**src/rtl/alu_pkg.sv**
```systemverilog
// Shared definitions for the ALU logic-unit interface: the 16 logic opcodes and the sequencer state type.
package alu_pkg;

    // Opcode bit {lhs_bit, rhs_bit} is the truth-table output for that operand bit pair.
    localparam logic [3:0] ALU_ZERO         = 4'h0;
    localparam logic [3:0] ALU_NOR          = 4'h1;
    localparam logic [3:0] ALU_NLHS_AND_RHS = 4'h2;
    localparam logic [3:0] ALU_NOT_LHS      = 4'h3;
    localparam logic [3:0] ALU_LHS_AND_NRHS = 4'h4;
    localparam logic [3:0] ALU_NOT_RHS      = 4'h5;
    localparam logic [3:0] ALU_XOR          = 4'h6;
    localparam logic [3:0] ALU_NAND         = 4'h7;
    localparam logic [3:0] ALU_AND          = 4'h8;
    localparam logic [3:0] ALU_XNOR         = 4'h9;
    localparam logic [3:0] ALU_RHS          = 4'hA;
    localparam logic [3:0] ALU_NLHS_OR_RHS  = 4'hB;
    localparam logic [3:0] ALU_LHS          = 4'hC;
    localparam logic [3:0] ALU_LHS_OR_NRHS  = 4'hD;
    localparam logic [3:0] ALU_OR           = 4'hE;
    localparam logic [3:0] ALU_ONES         = 4'hF;

    typedef enum logic [2:0] {
        IDLE,
        SETUP,
        STROBE,
        CAPTURE,
        RESP
    } seq_state_t;

endpackage

```
**src/rtl/alu_flags.sv**
```systemverilog
// Zero/negative flag generation for a WIDTH-bit result; shared by the logic and arithmetic paths.
module alu_flags #(
    parameter int WIDTH = 8
) (
    input  logic [WIDTH-1:0] i_value,
    output logic             o_zero,
    output logic             o_neg
);

    assign o_zero = (i_value == '0);
    assign o_neg  = i_value[WIDTH-1];

endmodule

```
**src/rtl/alu_logic_sequencer.sv**
```systemverilog
// Initiator for the ALU logic unit: takes a request, holds operands for SETTLE_CYCLES, emits one
// alu_clk strobe, captures the unit's registered result and returns it with zero/negative flags.
module alu_logic_sequencer
    import alu_pkg::*;
#(
    parameter int WIDTH         = 8,
    parameter int SETTLE_CYCLES = 1
) (
    input  logic             clk,
    input  logic             reset,
    input  logic             req_valid,
    output logic             req_ready,
    input  logic [3:0]       req_op,
    input  logic [WIDTH-1:0] req_lhs,
    input  logic [WIDTH-1:0] req_rhs,
    output logic             rsp_valid,
    input  logic             rsp_ready,
    output logic [WIDTH-1:0] rsp_data,
    output logic             rsp_zero,
    output logic             rsp_neg,
    output logic [3:0]       alu_operation,
    output logic [WIDTH-1:0] alu_lhs,
    output logic [WIDTH-1:0] alu_rhs,
    output logic             alu_clk,
    input  logic [WIDTH-1:0] alu_result
);

    localparam int CNT_W = $clog2(SETTLE_CYCLES + 1);

    seq_state_t       r_state;
    seq_state_t       w_next_state;
    logic [CNT_W-1:0] r_cnt;
    logic             r_alu_clk;
    logic [3:0]       r_alu_op;
    logic [WIDTH-1:0] r_alu_lhs;
    logic [WIDTH-1:0] r_alu_rhs;
    logic [WIDTH-1:0] r_rsp_data;
    logic             w_req_ready;
    logic             w_rsp_valid;
    logic             w_accept;

    assign w_accept = req_valid && w_req_ready;

    // NOTE: sequential state uses non-blocking assignments so every register samples pre-edge values.
    always_ff @(posedge clk or posedge reset) begin
        if (reset) begin
            r_state <= IDLE;
        end else begin
            r_state <= w_next_state;
        end
    end

    // NOTE: the default assignment up front keeps this block free of inferred latches.
    always_comb begin
        w_next_state = r_state;
        case (r_state)
            IDLE:    if (req_valid) w_next_state = SETUP;
            SETUP:   if (r_cnt == '0) w_next_state = STROBE;
            STROBE:  w_next_state = CAPTURE;
            CAPTURE: w_next_state = RESP;
            RESP:    if (rsp_ready) w_next_state = req_valid ? SETUP : IDLE;
            default: w_next_state = IDLE;
        endcase
    end

    // A new request is taken in the same cycle the current response is consumed.
    always_comb begin
        w_req_ready = 1'b0;
        w_rsp_valid = 1'b0;
        case (r_state)
            IDLE: w_req_ready = 1'b1;
            RESP: begin
                w_rsp_valid = 1'b1;
                w_req_ready = rsp_ready;
            end
            default: ;
        endcase
    end

    always_ff @(posedge clk or posedge reset) begin
        if (reset) begin
            r_cnt      <= '0;
            r_alu_clk  <= 1'b0;
            r_alu_op   <= '0;
            r_alu_lhs  <= '0;
            r_alu_rhs  <= '0;
            r_rsp_data <= '0;
        end else begin
            // Strobe is registered from the next state so the unit sees a glitch-free clock.
            r_alu_clk <= (w_next_state == STROBE);
            if (w_accept) begin
                r_cnt     <= CNT_W'(SETTLE_CYCLES - 1);
                r_alu_op  <= req_op;
                r_alu_lhs <= req_lhs;
                r_alu_rhs <= req_rhs;
            end else if ((r_state == SETUP) && (r_cnt != '0)) begin
                r_cnt <= r_cnt - CNT_W'(1);
            end
            if (r_state == CAPTURE) begin
                r_rsp_data <= alu_result;
            end
        end
    end

    alu_flags #(
        .WIDTH (WIDTH)
    ) u_alu_flags (
        .i_value (r_rsp_data),
        .o_zero  (rsp_zero),
        .o_neg   (rsp_neg)
    );

    assign req_ready     = w_req_ready;
    assign rsp_valid     = w_rsp_valid;
    assign rsp_data      = r_rsp_data;
    assign alu_operation = r_alu_op;
    assign alu_lhs       = r_alu_lhs;
    assign alu_rhs       = r_alu_rhs;
    assign alu_clk       = r_alu_clk;

endmodule

```
**config.mk**
```make
export PLATFORM = ihp-sg13g2
export DESIGN_NAME = alu_logic_sequencer
export DESIGN_NICKNAME = d
export VERILOG_FILES = /design/src/rtl/alu_pkg.sv /design/src/rtl/alu_flags.sv /design/src/rtl/alu_logic_sequencer.sv
export SDC_FILE = /design/constraint.sdc
export NUM_CORES = 1
export LEC_CHECK = 0
export BUFFER_PORTS_ARGS = -buffer_cell sg13g2_buf_2
export CAP_MARGIN = 20
export CORE_MARGIN = 20
export CORE_UTILIZATION = 47
export DETAILED_ROUTE_END_ITERATION = 8
export GPL_TIMING_DRIVEN = 0
export PLACE_DENSITY = 0.83
export SLEW_MARGIN = 10
export SYNTH_ARGS = -nofsm -noshare
export SYNTH_HDL_FRONTEND = slang
export SYNTH_SLANG_ARGS = --single-unit
```
**constraint.sdc**
```tcl
create_clock -name clk -period 1.2 [get_ports clk]
set_clock_uncertainty 0.2 [all_clocks]
set_input_delay 0 -clock clk [delete_from_list [all_inputs] [get_ports clk]]
set_output_delay 0 -clock clk [all_outputs]
set_load 0.02 [all_outputs]
```
# [Word-level counts from Yosys, hierarchy flattened]
# Index checks and enable logic that the tools add are counted.
# W data, S select, Z words.
[word_totals] ff_bits=33 input_bits=32 output_inout_bits=33 wordCells=27
[classes] addsub=1 eq_ne=5 muxes=9 n_reduce_logical=5
[ops] cell="$pmux W3 S5" count=1
[ops] cell="$eq A3 B2 Y1 const B" count=3
[ops] cell="$mux W3" count=3
[ops] cell="$logic_not A8 Y1" count=1
[ops] cell="$mux W1" count=4
[ops] cell="$eq A3 B1 Y1 const B" count=1
[ops] cell="$eq A3 B3 Y1 const B" count=1
[ops] cell="$logic_not A3 Y1" count=1
[ops] cell="$logic_and A1 B1 Y1" count=2
[ops] cell="$pmux W1 S2" count=1
[ops] cell="$reduce_bool A2 Y1" count=1
[ops] cell="$sub A1 B1 Y1 const B" count=1

# [Depth between registers and ports, before layout]
# Gate-level depths: netlist of run 1.
[depth] depth_word=4 depth_mapped=4 mapped_depth_nobuf=3

# [Cells and area by module]
# A second synthesis of run 1 with hierarchy kept.
[unflattened] hier_cells=89 hier_area_um2=2478.5
[by_module_without_submodules] module="alu_logic_sequencer" instances=1 cells_per_inst=85 area_per_inst_um2=2418.6 seq_area_each_um2=1616.6
[by_module_without_submodules] module="alu_flags" instances=1 cells_per_inst=4 area_per_inst_um2=59.9 seq_area_each_um2=0.0

# [Worst setup path before layout of run 1]
# No wires, ideal clock.
[synth_timing] path_type="register -> register" from="register r_state[0]" to="register r_alu_lhs[0] (netlist: alu_lhs[0])" setup_ps=119 arrival_ps=674 required_time_ps=881 setup_slack_ps=207 path_stages_with_launch=5 n_path_buf=1 period_less_slack_ps=993 cell_sequence="dfrbpq_1 -> nor2_2 -> nand3_1 -> buf_4 -> mux2_1"
[synth_between] elab_chain_len=3 word_cells_on_any_way=4 classes_between="1 x eq/ne; 1 x mux; 2 x reduce/logical"
[synth_rtl] item="start, declared" line="alu_logic_sequencer.sv:30" rtl="seq_state_t r_state;"
[synth_rtl] item="start signal, assigned" line="alu_logic_sequencer.sv:49" rtl="r_state <= w_next_state;"
[synth_rtl] item="$eq A3 B3 Y1 or $logic_not A3 Y1 (tied branches)" line="alu_logic_sequencer.sv:70" rtl="case (r_state)"
[synth_rtl] item="$pmux W1 S2 (*)" line="alu_logic_sequencer.sv:70"
[synth_rtl] item="$logic_and A1 B1 Y1 (*)" line="alu_logic_sequencer.sv:42" rtl="assign w_accept = req_valid && w_req_ready;"
[synth_rtl] item="end signal, assigned" line="alu_logic_sequencer.sv:94" rtl="r_alu_lhs <= req_lhs;"
[synth_rtl] item="end, declared" line="alu_logic_sequencer.sv:35" rtl="logic [WIDTH-1:0] r_alu_lhs;"
# Every way passes the cells marked *; elsewhere a longest branch is shown, timed or not.
# A chain may end at the register's enable or synchronous reset.

# [Worst setup path after layout of run 1]
[layout_timing] from="input rsp_ready" to="register r_alu_rhs[2] (netlist: alu_rhs[2])"
[layout_between] elab_chain_len=2
[layout_rtl] item="start, declared" line="alu_logic_sequencer.sv:17" rtl="input logic rsp_ready,"
[layout_rtl] item="$pmux W1 S2" line="alu_logic_sequencer.sv:70"
[layout_rtl] item="$logic_and A1 B1 Y1" line="alu_logic_sequencer.sv:42"
[layout_rtl] item="end signal, assigned" line="alu_logic_sequencer.sv:95" rtl="r_alu_rhs <= req_rhs;"
[layout_rtl] item="end, declared" line="alu_logic_sequencer.sv:36" rtl="logic [WIDTH-1:0] r_alu_rhs;"
# Every way passes these cells.

==> results by group, run 1 <==
Timing
  • Least-Margin Pin Slew: 0.2328 ns
  • Final setup fails: 0
  • Max-fanout violation count: 0
  • Fmax: 875.7 MHz
  • Final Slew Violations: 0
  • Final period util: between 90 and 100%
  • Relative slew slack: 90.72%
  • Tmin final: 1.142 ns
  • Final hold vios: 0

Worst hold path
  • Worst hold path class: flip-flop to flip-flop

Worst setup path
  • Crit path launch type: primary input
  • CP Data Required Time: 1.10 ns
  • Crit path kind: primary input to flip-flop
  • Critical path peak fanout: 8
  • Crit path to: alu_rhs[2]$_DFFE_PP0P_
  • Critical Path AT: 1.04 ns
  • R2R setup slack: 0.07 ns
  • CP endpoint kind: flip-flop
  • Crit. Startpoint: rsp_ready
  • R2R depth: 5
  • RR Endpoint: alu_rhs[2]$_DFFE_PP0P_
  • R2r startpoint: r_state[2]$_DFF_PP0_

Run
  • Max_cap viols: 0

Synthesis
  • Synth area leader: dfrbpq_1
  • Gate Count Post-Synth: 88
  • Cell area after synthesis: approximately 0.0024 sq mm
  • Register bit total from synthesis: 33
  • Mux contribution to synthesized area: a little over a fifth
  • Largest family of logic cells by synthesized area: multiplexers
  • Top_reg_cell synth: dfrbpq_1
  • Compound-cell area share of the yosys netlist: 2.146%
  • Synth top area share: between 60 and 70%
  • Yosys cell types: 15
  • Count leader, synth: dfrbpq_1
  • Top post-synthesis cells by count: dfrbpq_1, mux2_1, inv_1
  • Yosys Warn Count: 1
  • Seq/Total Area, Yosys: 68.28%
  • Simple-Gate Fraction of Synth Area: 5.134%
  • Largest cells by area after synthesis: dfrbpq_1, mux2_1, nor4_1
  • Syn Nets: 120
  • Avg Inst Size Synth: 26.91 sq um
  • Post-synthesis xor/xnor area fraction: 0%

Final layout
  • Final Util: 78.04%
  • Ant diodes: 0
  • Nets: 240
  • Design area: 0.003747 sq mm
  • Area delta synth->final: 58.24%
  • Ratio of cells with drive above 1 in the final layout: 38.50%

Clock tree
  • Clock Latency Late Sink: 0.22 ns
  • Clock Sinks: 33
  • H-tree depth: 3
  • Root Buffer: buf_4
  • TritonCTS Buffers: 9
  • TritonCTS clock tree: done
  • Worst-path clk slew: 0.04 ns
  • Max Root-Sink Buffers: 2

Global routing
  • Grt total ovfl: 0
  • Metal3 usage: about a tenth
  • Largest net degree at the start of global routing: 9
  • Gr busiest metal: Metal2
  • First-pass GRT wire length: 8762 um
  • Initial antenna violation count: 0
  • GRT Util Overall: under 10%
  • Vias in the first global route: 1205
  • Metal2 Track Usage GR: around a fifth
  • Grt Metal4 use: 0%

Route
  • Wl on Metal2: 3532 um
  • Vias per cell: 5.315
  • Wire length per cell: 27.78 um
  • Metal4 wire len: 83 um
  • First-pass iteration count of the detailed router: 4
  • Antenna-violating nets left: 0
  • Drt drc: 0
  • Vias: 1132
  • Metal3 wire len: 2302 um
  • DR iter-0 viols: 70
  • Drt total wl: just under 6000 um

Pwr
  • Static Leak: around 100 nW
  • PD cells: ~1200 mW/mm^2
  • Max IR drop VDD: 17.58 mV
  • Total chip power: roughly 0.0046 W

Placed design
  • Dpl cell area: 0.003006 sq mm
  • DP HPWL: 4349 um
  • PortBufs: 64
  • GPL Wtd Cong: 0.5513

Floorplan
  • Tap cells: 0
  • Initial Util: 49.32%
  • Core area: 0.004801 sq mm
  • Die Y-Extent: 111.0 um
  • Rows: 18
  • Top-Level Pins: 65
  • Total die area: 0.01232 sq mm
  • DIE WIDTH: between 100 and 150 um

Status
  • Status: finished clean
## per-layer routing
| metal | part of all wire (%) | vias up |
|---|---|---|
| Metal4 | 1.4 | 0 |
| Metal2 | 60 | 538 |
| Metal3 | 39 | 16 |
| Metal5 | 0 | - |
| Metal1 | - | 578 |
## cell families after synthesis
kind of cell / after synthesis
flip-flops: 33
multiplexers: 28
AND/OR/NAND/NOR: 13
buffers and inverters: 9
AO/OA/AOI/OAI: 5
## state kept, by name, summed over array words and instances (netlist names)
name	count
alu_lhs	8
alu_rhs	8
rsp_data	8
alu_operation	4
r_state	3
alu_clk	1
r_cnt	1
## stage by stage
| stage | instances | worst slack (ns) | hold slack (ns) | TNS, ns |
|---|---|---|---|---|
| finish | 213 | 0.05804 | 0.08767 | 0 |
| global route | 213 | -0.001024 | 0.1017 | -0.001024 |
| CTS | 208 | 0.02118 | 0.08786 | 0 |
| detailed placement | 160 | -0.1235 | -0.01904 | -1.725 |
| global placement | 152 | -0.01091 | -0.04585 | -0.2540 |
| floorplan | 88 | 0.2072 | -0.1191 | 0 |
## power by group
group / internal [W] / switching, W / total, W
clock: 0.000292 / 0.000269 / 0.000560
combinational: 0.000812 / 0.000739 / 0.00155
sequential: 0.00223 / 0.000216 / 0.00244
total: 0.00333 / 0.00122 / 0.00455
## area by class of cell
| class | instances | area, sq um |
|---|---|---|
| Buffer | 4 | 43.55 |
| Timing Repair Buffer | 109 | 1205 |
| Fill cell | 187 | 1054 |
| Multi-Input combinational cell | 46 | 680.4 |
| Inverter | 5 | 27.22 |
| Sequential cell | 33 | 1622 |
| Clock buffer | 9 | 130.6 |
| Clock inverter | 7 | 38.10 |
## layout by cell type (no fill, tap or decap), drive strengths merged
cell type,n
buf,91
dfrbpq,33
dlygate4sd3,31
mux2,28
inv,12
nor4,3
nor2,3
nand3,2
and2,2
nor2b,2
a21oi,2
o21ai,2
nand2b,1
a221oi,1
## critical path, stage by stage
cell and delay [ns]:
dlygate4sd3_1 0.36, buf_2 0.07, nand2b_1 0.10, nand3_1 0.10
buf_4 0.12, buf_4 0.12, mux2_1 0.17
## what timing repair did
action                                  4_1_cts  5_1_grt
setup buffers                                 1        5
hold buffers                                 31        0
hold endpoints to repair                     32        0
endpoints found under the setup margin       23       22
gates resized for setup                       5        3
pin swaps                                     1        2
## worst min path at each step
stage                                     from                 to  slack [ns]  cells past startpoint
after CTS                    r_cnt$_DFFE_PP0P_  alu_clk$_DFF_PP0_        0.09                      1
after floorplan                      req_valid  r_cnt$_DFFE_PP0P_       -0.12                      1
after detailed placement             req_valid  r_cnt$_DFFE_PP0P_       -0.02                      2
after global routing      r_state[1]$_DFF_PP0_  alu_clk$_DFF_PP0_        0.10                      1
after global placement               req_valid  r_cnt$_DFFE_PP0P_       -0.05                      2
final                     r_state[1]$_DFF_PP0_  alu_clk$_DFF_PP0_        0.09                      1
(Power assumes the default switching activity.)
==> run 2, diff against run 1 <==
- PLACE_DENSITY: 0.83 -> default
- PLACE_DENSITY_LB_ADDON: default -> 0.05
- SKIP_CTS_REPAIR_TIMING: default -> 1
==> results by group, run 2 (synthesis results as in run 1) <==
Status
  • Status: finished clean

Floorplan
  • Die Y-Extent: 111.0 um
  • Tap cells: 0
  • Total die area: 0.01232 sq mm
  • Rows: 18
  • Core area: 0.004801 sq mm
  • Top-Level Pins: 65
  • Initial Util: 49.32%
  • DIE WIDTH: 111.0 um

Worst setup path
  • Slowest stage delay, CP: 0.36 ns
  • CP endpoint kind: flip-flop
  • R2r startpoint: r_state[2]$_DFF_PP0_
  • Critical Path AT: 1.08 ns
  • Slowest-stage cell, CP: dlygate4sd3_1
  • Crit path cell chain: dlygate4sd3_1, buf_2, nand2b_1, nand3_1, buf_4, buf_4, buf_8, mux2_1
  • Crit. Startpoint: rsp_ready
  • Crit path launch type: primary input
  • Critical path peak fanout: 8
  • Cell family with most CP delay: buffers and inverters
  • CP Buf/Inv Count: 5
  • CP Data Required Time: around 1.1 ns
  • Crit path kind: primary input to flip-flop
  • Crit-path most repeated cell: buf_4

Clock tree
  • H-tree depth: 3
  • Worst-path clk slew: 0.04 ns
  • TritonCTS Buffers: 9
  • TritonCTS clock tree: done
  • Clock Sinks: 33
  • Max Root-Sink Buffers: 2
  • Clock Latency Late Sink: 0.21 ns
  • Root Buffer: buf_4

Timing
  • Fmax: 847.0 MHz
  • Final hold vios: 0
  • Hold WS: 0.08757 ns
  • Tmin final: ~1.2 ns
  • Relative slew slack: 90.51%
  • Least-Margin Pin Slew: 0.2380 ns
  • Max-fanout violation count: 0
  • Final Slew Violations: 0
  • Final worst slack: 0.01942 ns
  • Final period util: 98.38%
  • Final setup fails: 0

Route
  • Metal4 wire len: ~60 um
  • Antenna-violating nets left: 0
  • Drt drc: 0
  • Vias per cell: roughly 5.3
  • DR iter-0 viols: 47
  • Wl on Metal2: 3461 um
  • First-pass iteration count of the detailed router: 4
  • Uppermost layer routed: Metal4
  • Drt total wl: just under 6000 um
  • Wire length per cell: 27.69 um
  • Vias: approximately 1100
  • Metal3 wire len: 2293 um

Worst hold path
  • Worst hold path class: flip-flop to flip-flop
  • HP Start: r_cnt$_DFFE_PP0P_

Pwr
  • PD cells: 1222 mW/mm^2
  • Total chip power: 0.004579 W
  • Static Leak: 103.5 nW
  • Max IR drop VDD: 6.953 mV

Final layout
  • Nets: 237
  • Register Area: approximately 0.0016 sq mm
  • Footprint of the multi-input gates: 680.4 sq um
  • Ant diodes: 0
  • Area delta synth->final: 58.24%
  • Commonest non-fill, non-tap cell in the layout: buf_2
  • Ratio of cells with drive above 1 in the final layout: 38.57%
  • FILL cells: 187
  • Most frequent cells in the layout: buf_2, dfrbpq_1, dlygate4sd3_1, mux2_1
  • Final Util: 78.04%

Global routing
  • Grt total ovfl: 0
  • GRT Util Overall: 6.036%
  • First-pass GRT wire length: 7725 um
  • Largest net degree at the start of global routing: 9
  • Initial antenna violation count: 0
  • Vias in the first global route: 1066

Placed design
  • PortBufs: 64
  • Setup Slack @ Placement: -0.1461 ns
  • DP HPWL: 4171 um
  • GPL Wtd Cong: 0.5492

Run
  • Max_cap viols: 0
## run 2: changes by cell type in the layout (fill, tap and decap cells not counted)
cell	delta
buf_1	-4
buf_4	-1
buf_8	+2
dfrbpq_1	+2
dfrbpq_2	-2
## run 2: cell type report
type / count / share of cell area [%]
buffer: 4 / 1.162
clock buffer: 9 / 3.487
clock inverter: 7 / 1.017
inverter: 5 / 0.7264
multi-input combinational: 46 / 18.16
sequential: 33 / 43.20
timing repair buffer: 106 / 32.25
## run 2: final timing paths
check                                              end  slack (ns)  cells past startpoint
worst max register to register  alu_rhs[6]$_DFFE_PP0P_        0.03                      6
worst max-delay path            alu_rhs[6]$_DFFE_PP0P_        0.02                      8
max in group asynchronous            r_cnt$_DFFE_PP0P_        0.17                      5
min in group asynchronous       alu_rhs[5]$_DFFE_PP0P_        0.33                      4
worst min-delay path                 alu_clk$_DFF_PP0_        0.09                      1
worst min register to register       alu_clk$_DFF_PP0_        0.09                      1
## run 2: metrics by stage
stage	area, sq um	TNS, ns	instances
2_1_floorplan	2368	0	88
4_1_cts	3175	-2.402	176
6_report	3747	0	210
5_1_grt	3747	-0.1096	210
3_5_place_dp	3006	-2.113	160
3_3_place_gp	2948	-0.4916	152
## run 2: routing by layer
layer | global-route usage (%) | vias up
Metal1 | - | 582
Metal2 | 16.32 | 504
Metal3 | 8.827 | 18
Metal4 | 0 | 0
Metal5 | 0 | -
## run 2: where the power goes
group	total (W)	switching, W	internal [W]
logic	0.00157	0.000745	0.000829
clock network	0.000560	0.000268	0.000292
registers	0.00245	0.000224	0.00222
==> run 3, diff against run 2 <==
- BUFFER_PORTS_ARGS: -buffer_cell sg13g2_buf_2 -> default
- CORE_UTILIZATION: 47 -> 50
- DONT_BUFFER_PORTS: default -> 1
==> results by group, run 3 (synthesis results as in run 1) <==
Final layout
  • Ant diodes: 0
  • Final Util: 71.29%
  • Commonest non-fill, non-tap cell in the layout: dlygate4sd3_1
  • Area delta synth->final: 32.80%
  • FILL cells: 166
  • Most frequent cells in the layout: dlygate4sd3_1, dfrbpq_1, mux2_1, buf_1, inv_1
  • Ratio of cells with drive above 1 in the final layout: 12.50%
  • Nets: 179

Pwr
  • Power share of the combinational group: 20.7%
  • Max IR drop VDD: 12.40 mV
  • Switching share of power: a little over a quarter
  • Sequential share of power: 68.8%
  • Proportion of power drawn by the clock network: 10.5%
  • Static Leak: about 110 nW
  • Pint: 0.002929 W
  • PD cells: 1279 mW/mm^2
  • Total chip power: 0.004022 W
  • Net Sw Power: 0.001093 W

Global routing
  • Grt total ovfl: 0
  • First-pass GRT wire length: approximately 6500 um
  • GRT Util Overall: 5.439%
  • Vias in the first global route: 818
  • Initial antenna violation count: 0
  • Largest net degree at the start of global routing: 9

Clock tree
  • TritonCTS clock tree: done
  • TritonCTS Buffers: 9
  • Max Root-Sink Buffers: 2
  • Clock Latency Late Sink: 0.24 ns
  • H-tree depth: 3
  • Worst-path clk slew: roughly 0.06 ns
  • Clock Sinks: 33
  • Root Buffer: buf_2

Floorplan
  • Initial Util: 53.68%
  • Tap cells: 0
  • Die Y-Extent: 108.8 um
  • DIE WIDTH: 108.8 um
  • Core area: 0.004411 sq mm
  • Top-Level Pins: 65
  • Rows: 17
  • Total die area: 0.01184 sq mm

Route
  • First-pass iteration count of the detailed router: 4
  • Wire length per cell: 32.66 um
  • Vias per cell: 5.783
  • Antenna-violating nets left: 0
  • Drt drc: 0
  • DR iter-0 viols: 28
  • Drt total wl: 4965 um
  • Vias: between 800 and 900

Placed design
  • Setup Slack @ Placement: -0.1395 ns
  • PortBufs: 0
  • GPL Wtd Cong: 0.5712
  • DP HPWL: 3479 um

Worst setup path
  • CP Data Required Time: around 1.1 ns
  • Crit path launch type: flip-flop
  • Critical Path AT: 1.06 ns
  • Crit path to: alu_rhs[5]$_DFFE_PP0P_
  • Crit path kind: flip-flop to flip-flop
  • R2r startpoint: r_state[0]$_DFF_PP0_
  • Critical path peak fanout: 8
  • CP endpoint kind: flip-flop
  • Crit. Startpoint: r_state[0]$_DFF_PP0_
  • R2R setup slack: between 0.06 and 0.07 ns
  • R2R depth: 5
  • RR Endpoint: alu_rhs[5]$_DFFE_PP0P_

Status
  • Status: finished clean

Timing
  • Final period util: 94.97%
  • Relative slew slack: about 91%
  • Least-Margin Pin Slew: between 0.2 and 0.25 ns
  • Hold WS: ~0.025 ns
  • Max-fanout violation count: 0
  • Final worst slack: 0.06034 ns
  • Tmin final: 1.140 ns
  • Final setup fails: 0
  • Fmax: between 800 and 900 MHz
  • Final hold vios: 0
  • Final Slew Violations: 0

Run
  • Max_cap viols: 0

Worst hold path
  • Worst hold path class: primary input to flip-flop
-- run 3: cell types whose count changed in the layout (fill, tap and decap cells not counted), moves of 2 or more --
cell / change
buf_1: +7
buf_2: -55
buf_4: -8
buf_8: -2
dfrbpq_1: -2
dfrbpq_2: +2
-- run 3: how the worst min path moves through the flow --
stage / startpoint / to / slack, ns / cells after the start
2_1_floorplan: req_valid / r_cnt$_DFFE_PP0P_ / -0.12 / 1
3_3_place_gp: req_valid / r_cnt$_DFFE_PP0P_ / -0.10 / 1
3_5_place_dp: req_valid / r_cnt$_DFFE_PP0P_ / -0.12 / 1
4_1_cts: req_valid / r_cnt$_DFFE_PP0P_ / -0.36 / 1
5_1_grt: req_valid / r_cnt$_DFFE_PP0P_ / 0.01 / 2
6_report: req_valid / r_cnt$_DFFE_PP0P_ / 0.03 / 2
-- run 3: area by class of cell --
cell class / instances / area [sq um] / area share, %
Buffer: 4 / 43.55 / 1.385
Clock buffer: 9 / 81.65 / 2.597
Clock inverter: 7 / 38.10 / 1.212
Inverter: 5 / 27.22 / 0.8655
Multi-Input combinational cell: 46 / 685.8 / 21.81
Sequential cell: 33 / 1622 / 51.59
Timing Repair Buffer: 48 / 645.9 / 20.54
-- run 3: power groups by stage --
stage,sequential (W),combinational (W),clock [W]
final,0.00277,0.000833,0.000421
after global routing,0.00284,0.000904,0.000473
after CTS,0.00279,0.000698,0.000430
after detailed placement,0.00281,0.000694,0
after global placement,0.00281,0.000660,0
after floorplan,0.00268,0.000597,0
-- run 3: metrics by stage --
stage / setup TNS (ns) / instance area (sq um) / instances
after global routing: -0.01045 / 3144 / 152
after floorplan: 0 / 2368 / 88
after global placement: 0 / 2368 / 88
final: 0 / 3144 / 152
after detailed placement: -1.918 / 2426 / 96
after CTS: -2.378 / 2546 / 112
-- run 3: worst max-delay path, cell delays in order (launching register included) --
cell      delay [ns]
dfrbpq_2        0.21
nor2_2          0.08
nand3_1         0.16
buf_4           0.12
buf_4           0.10
mux2_1          0.15
-- run 3: routing by layer --
layer | GRT usage, % | vias to the layer above | wire length, um
Metal1 | - | 455 | -
Metal2 | 13.76 | 414 | 2741
Metal3 | 8.632 | 10 | 2179
Metal5 | 0 | - | 0
Metal4 | 0 | 0 | 44
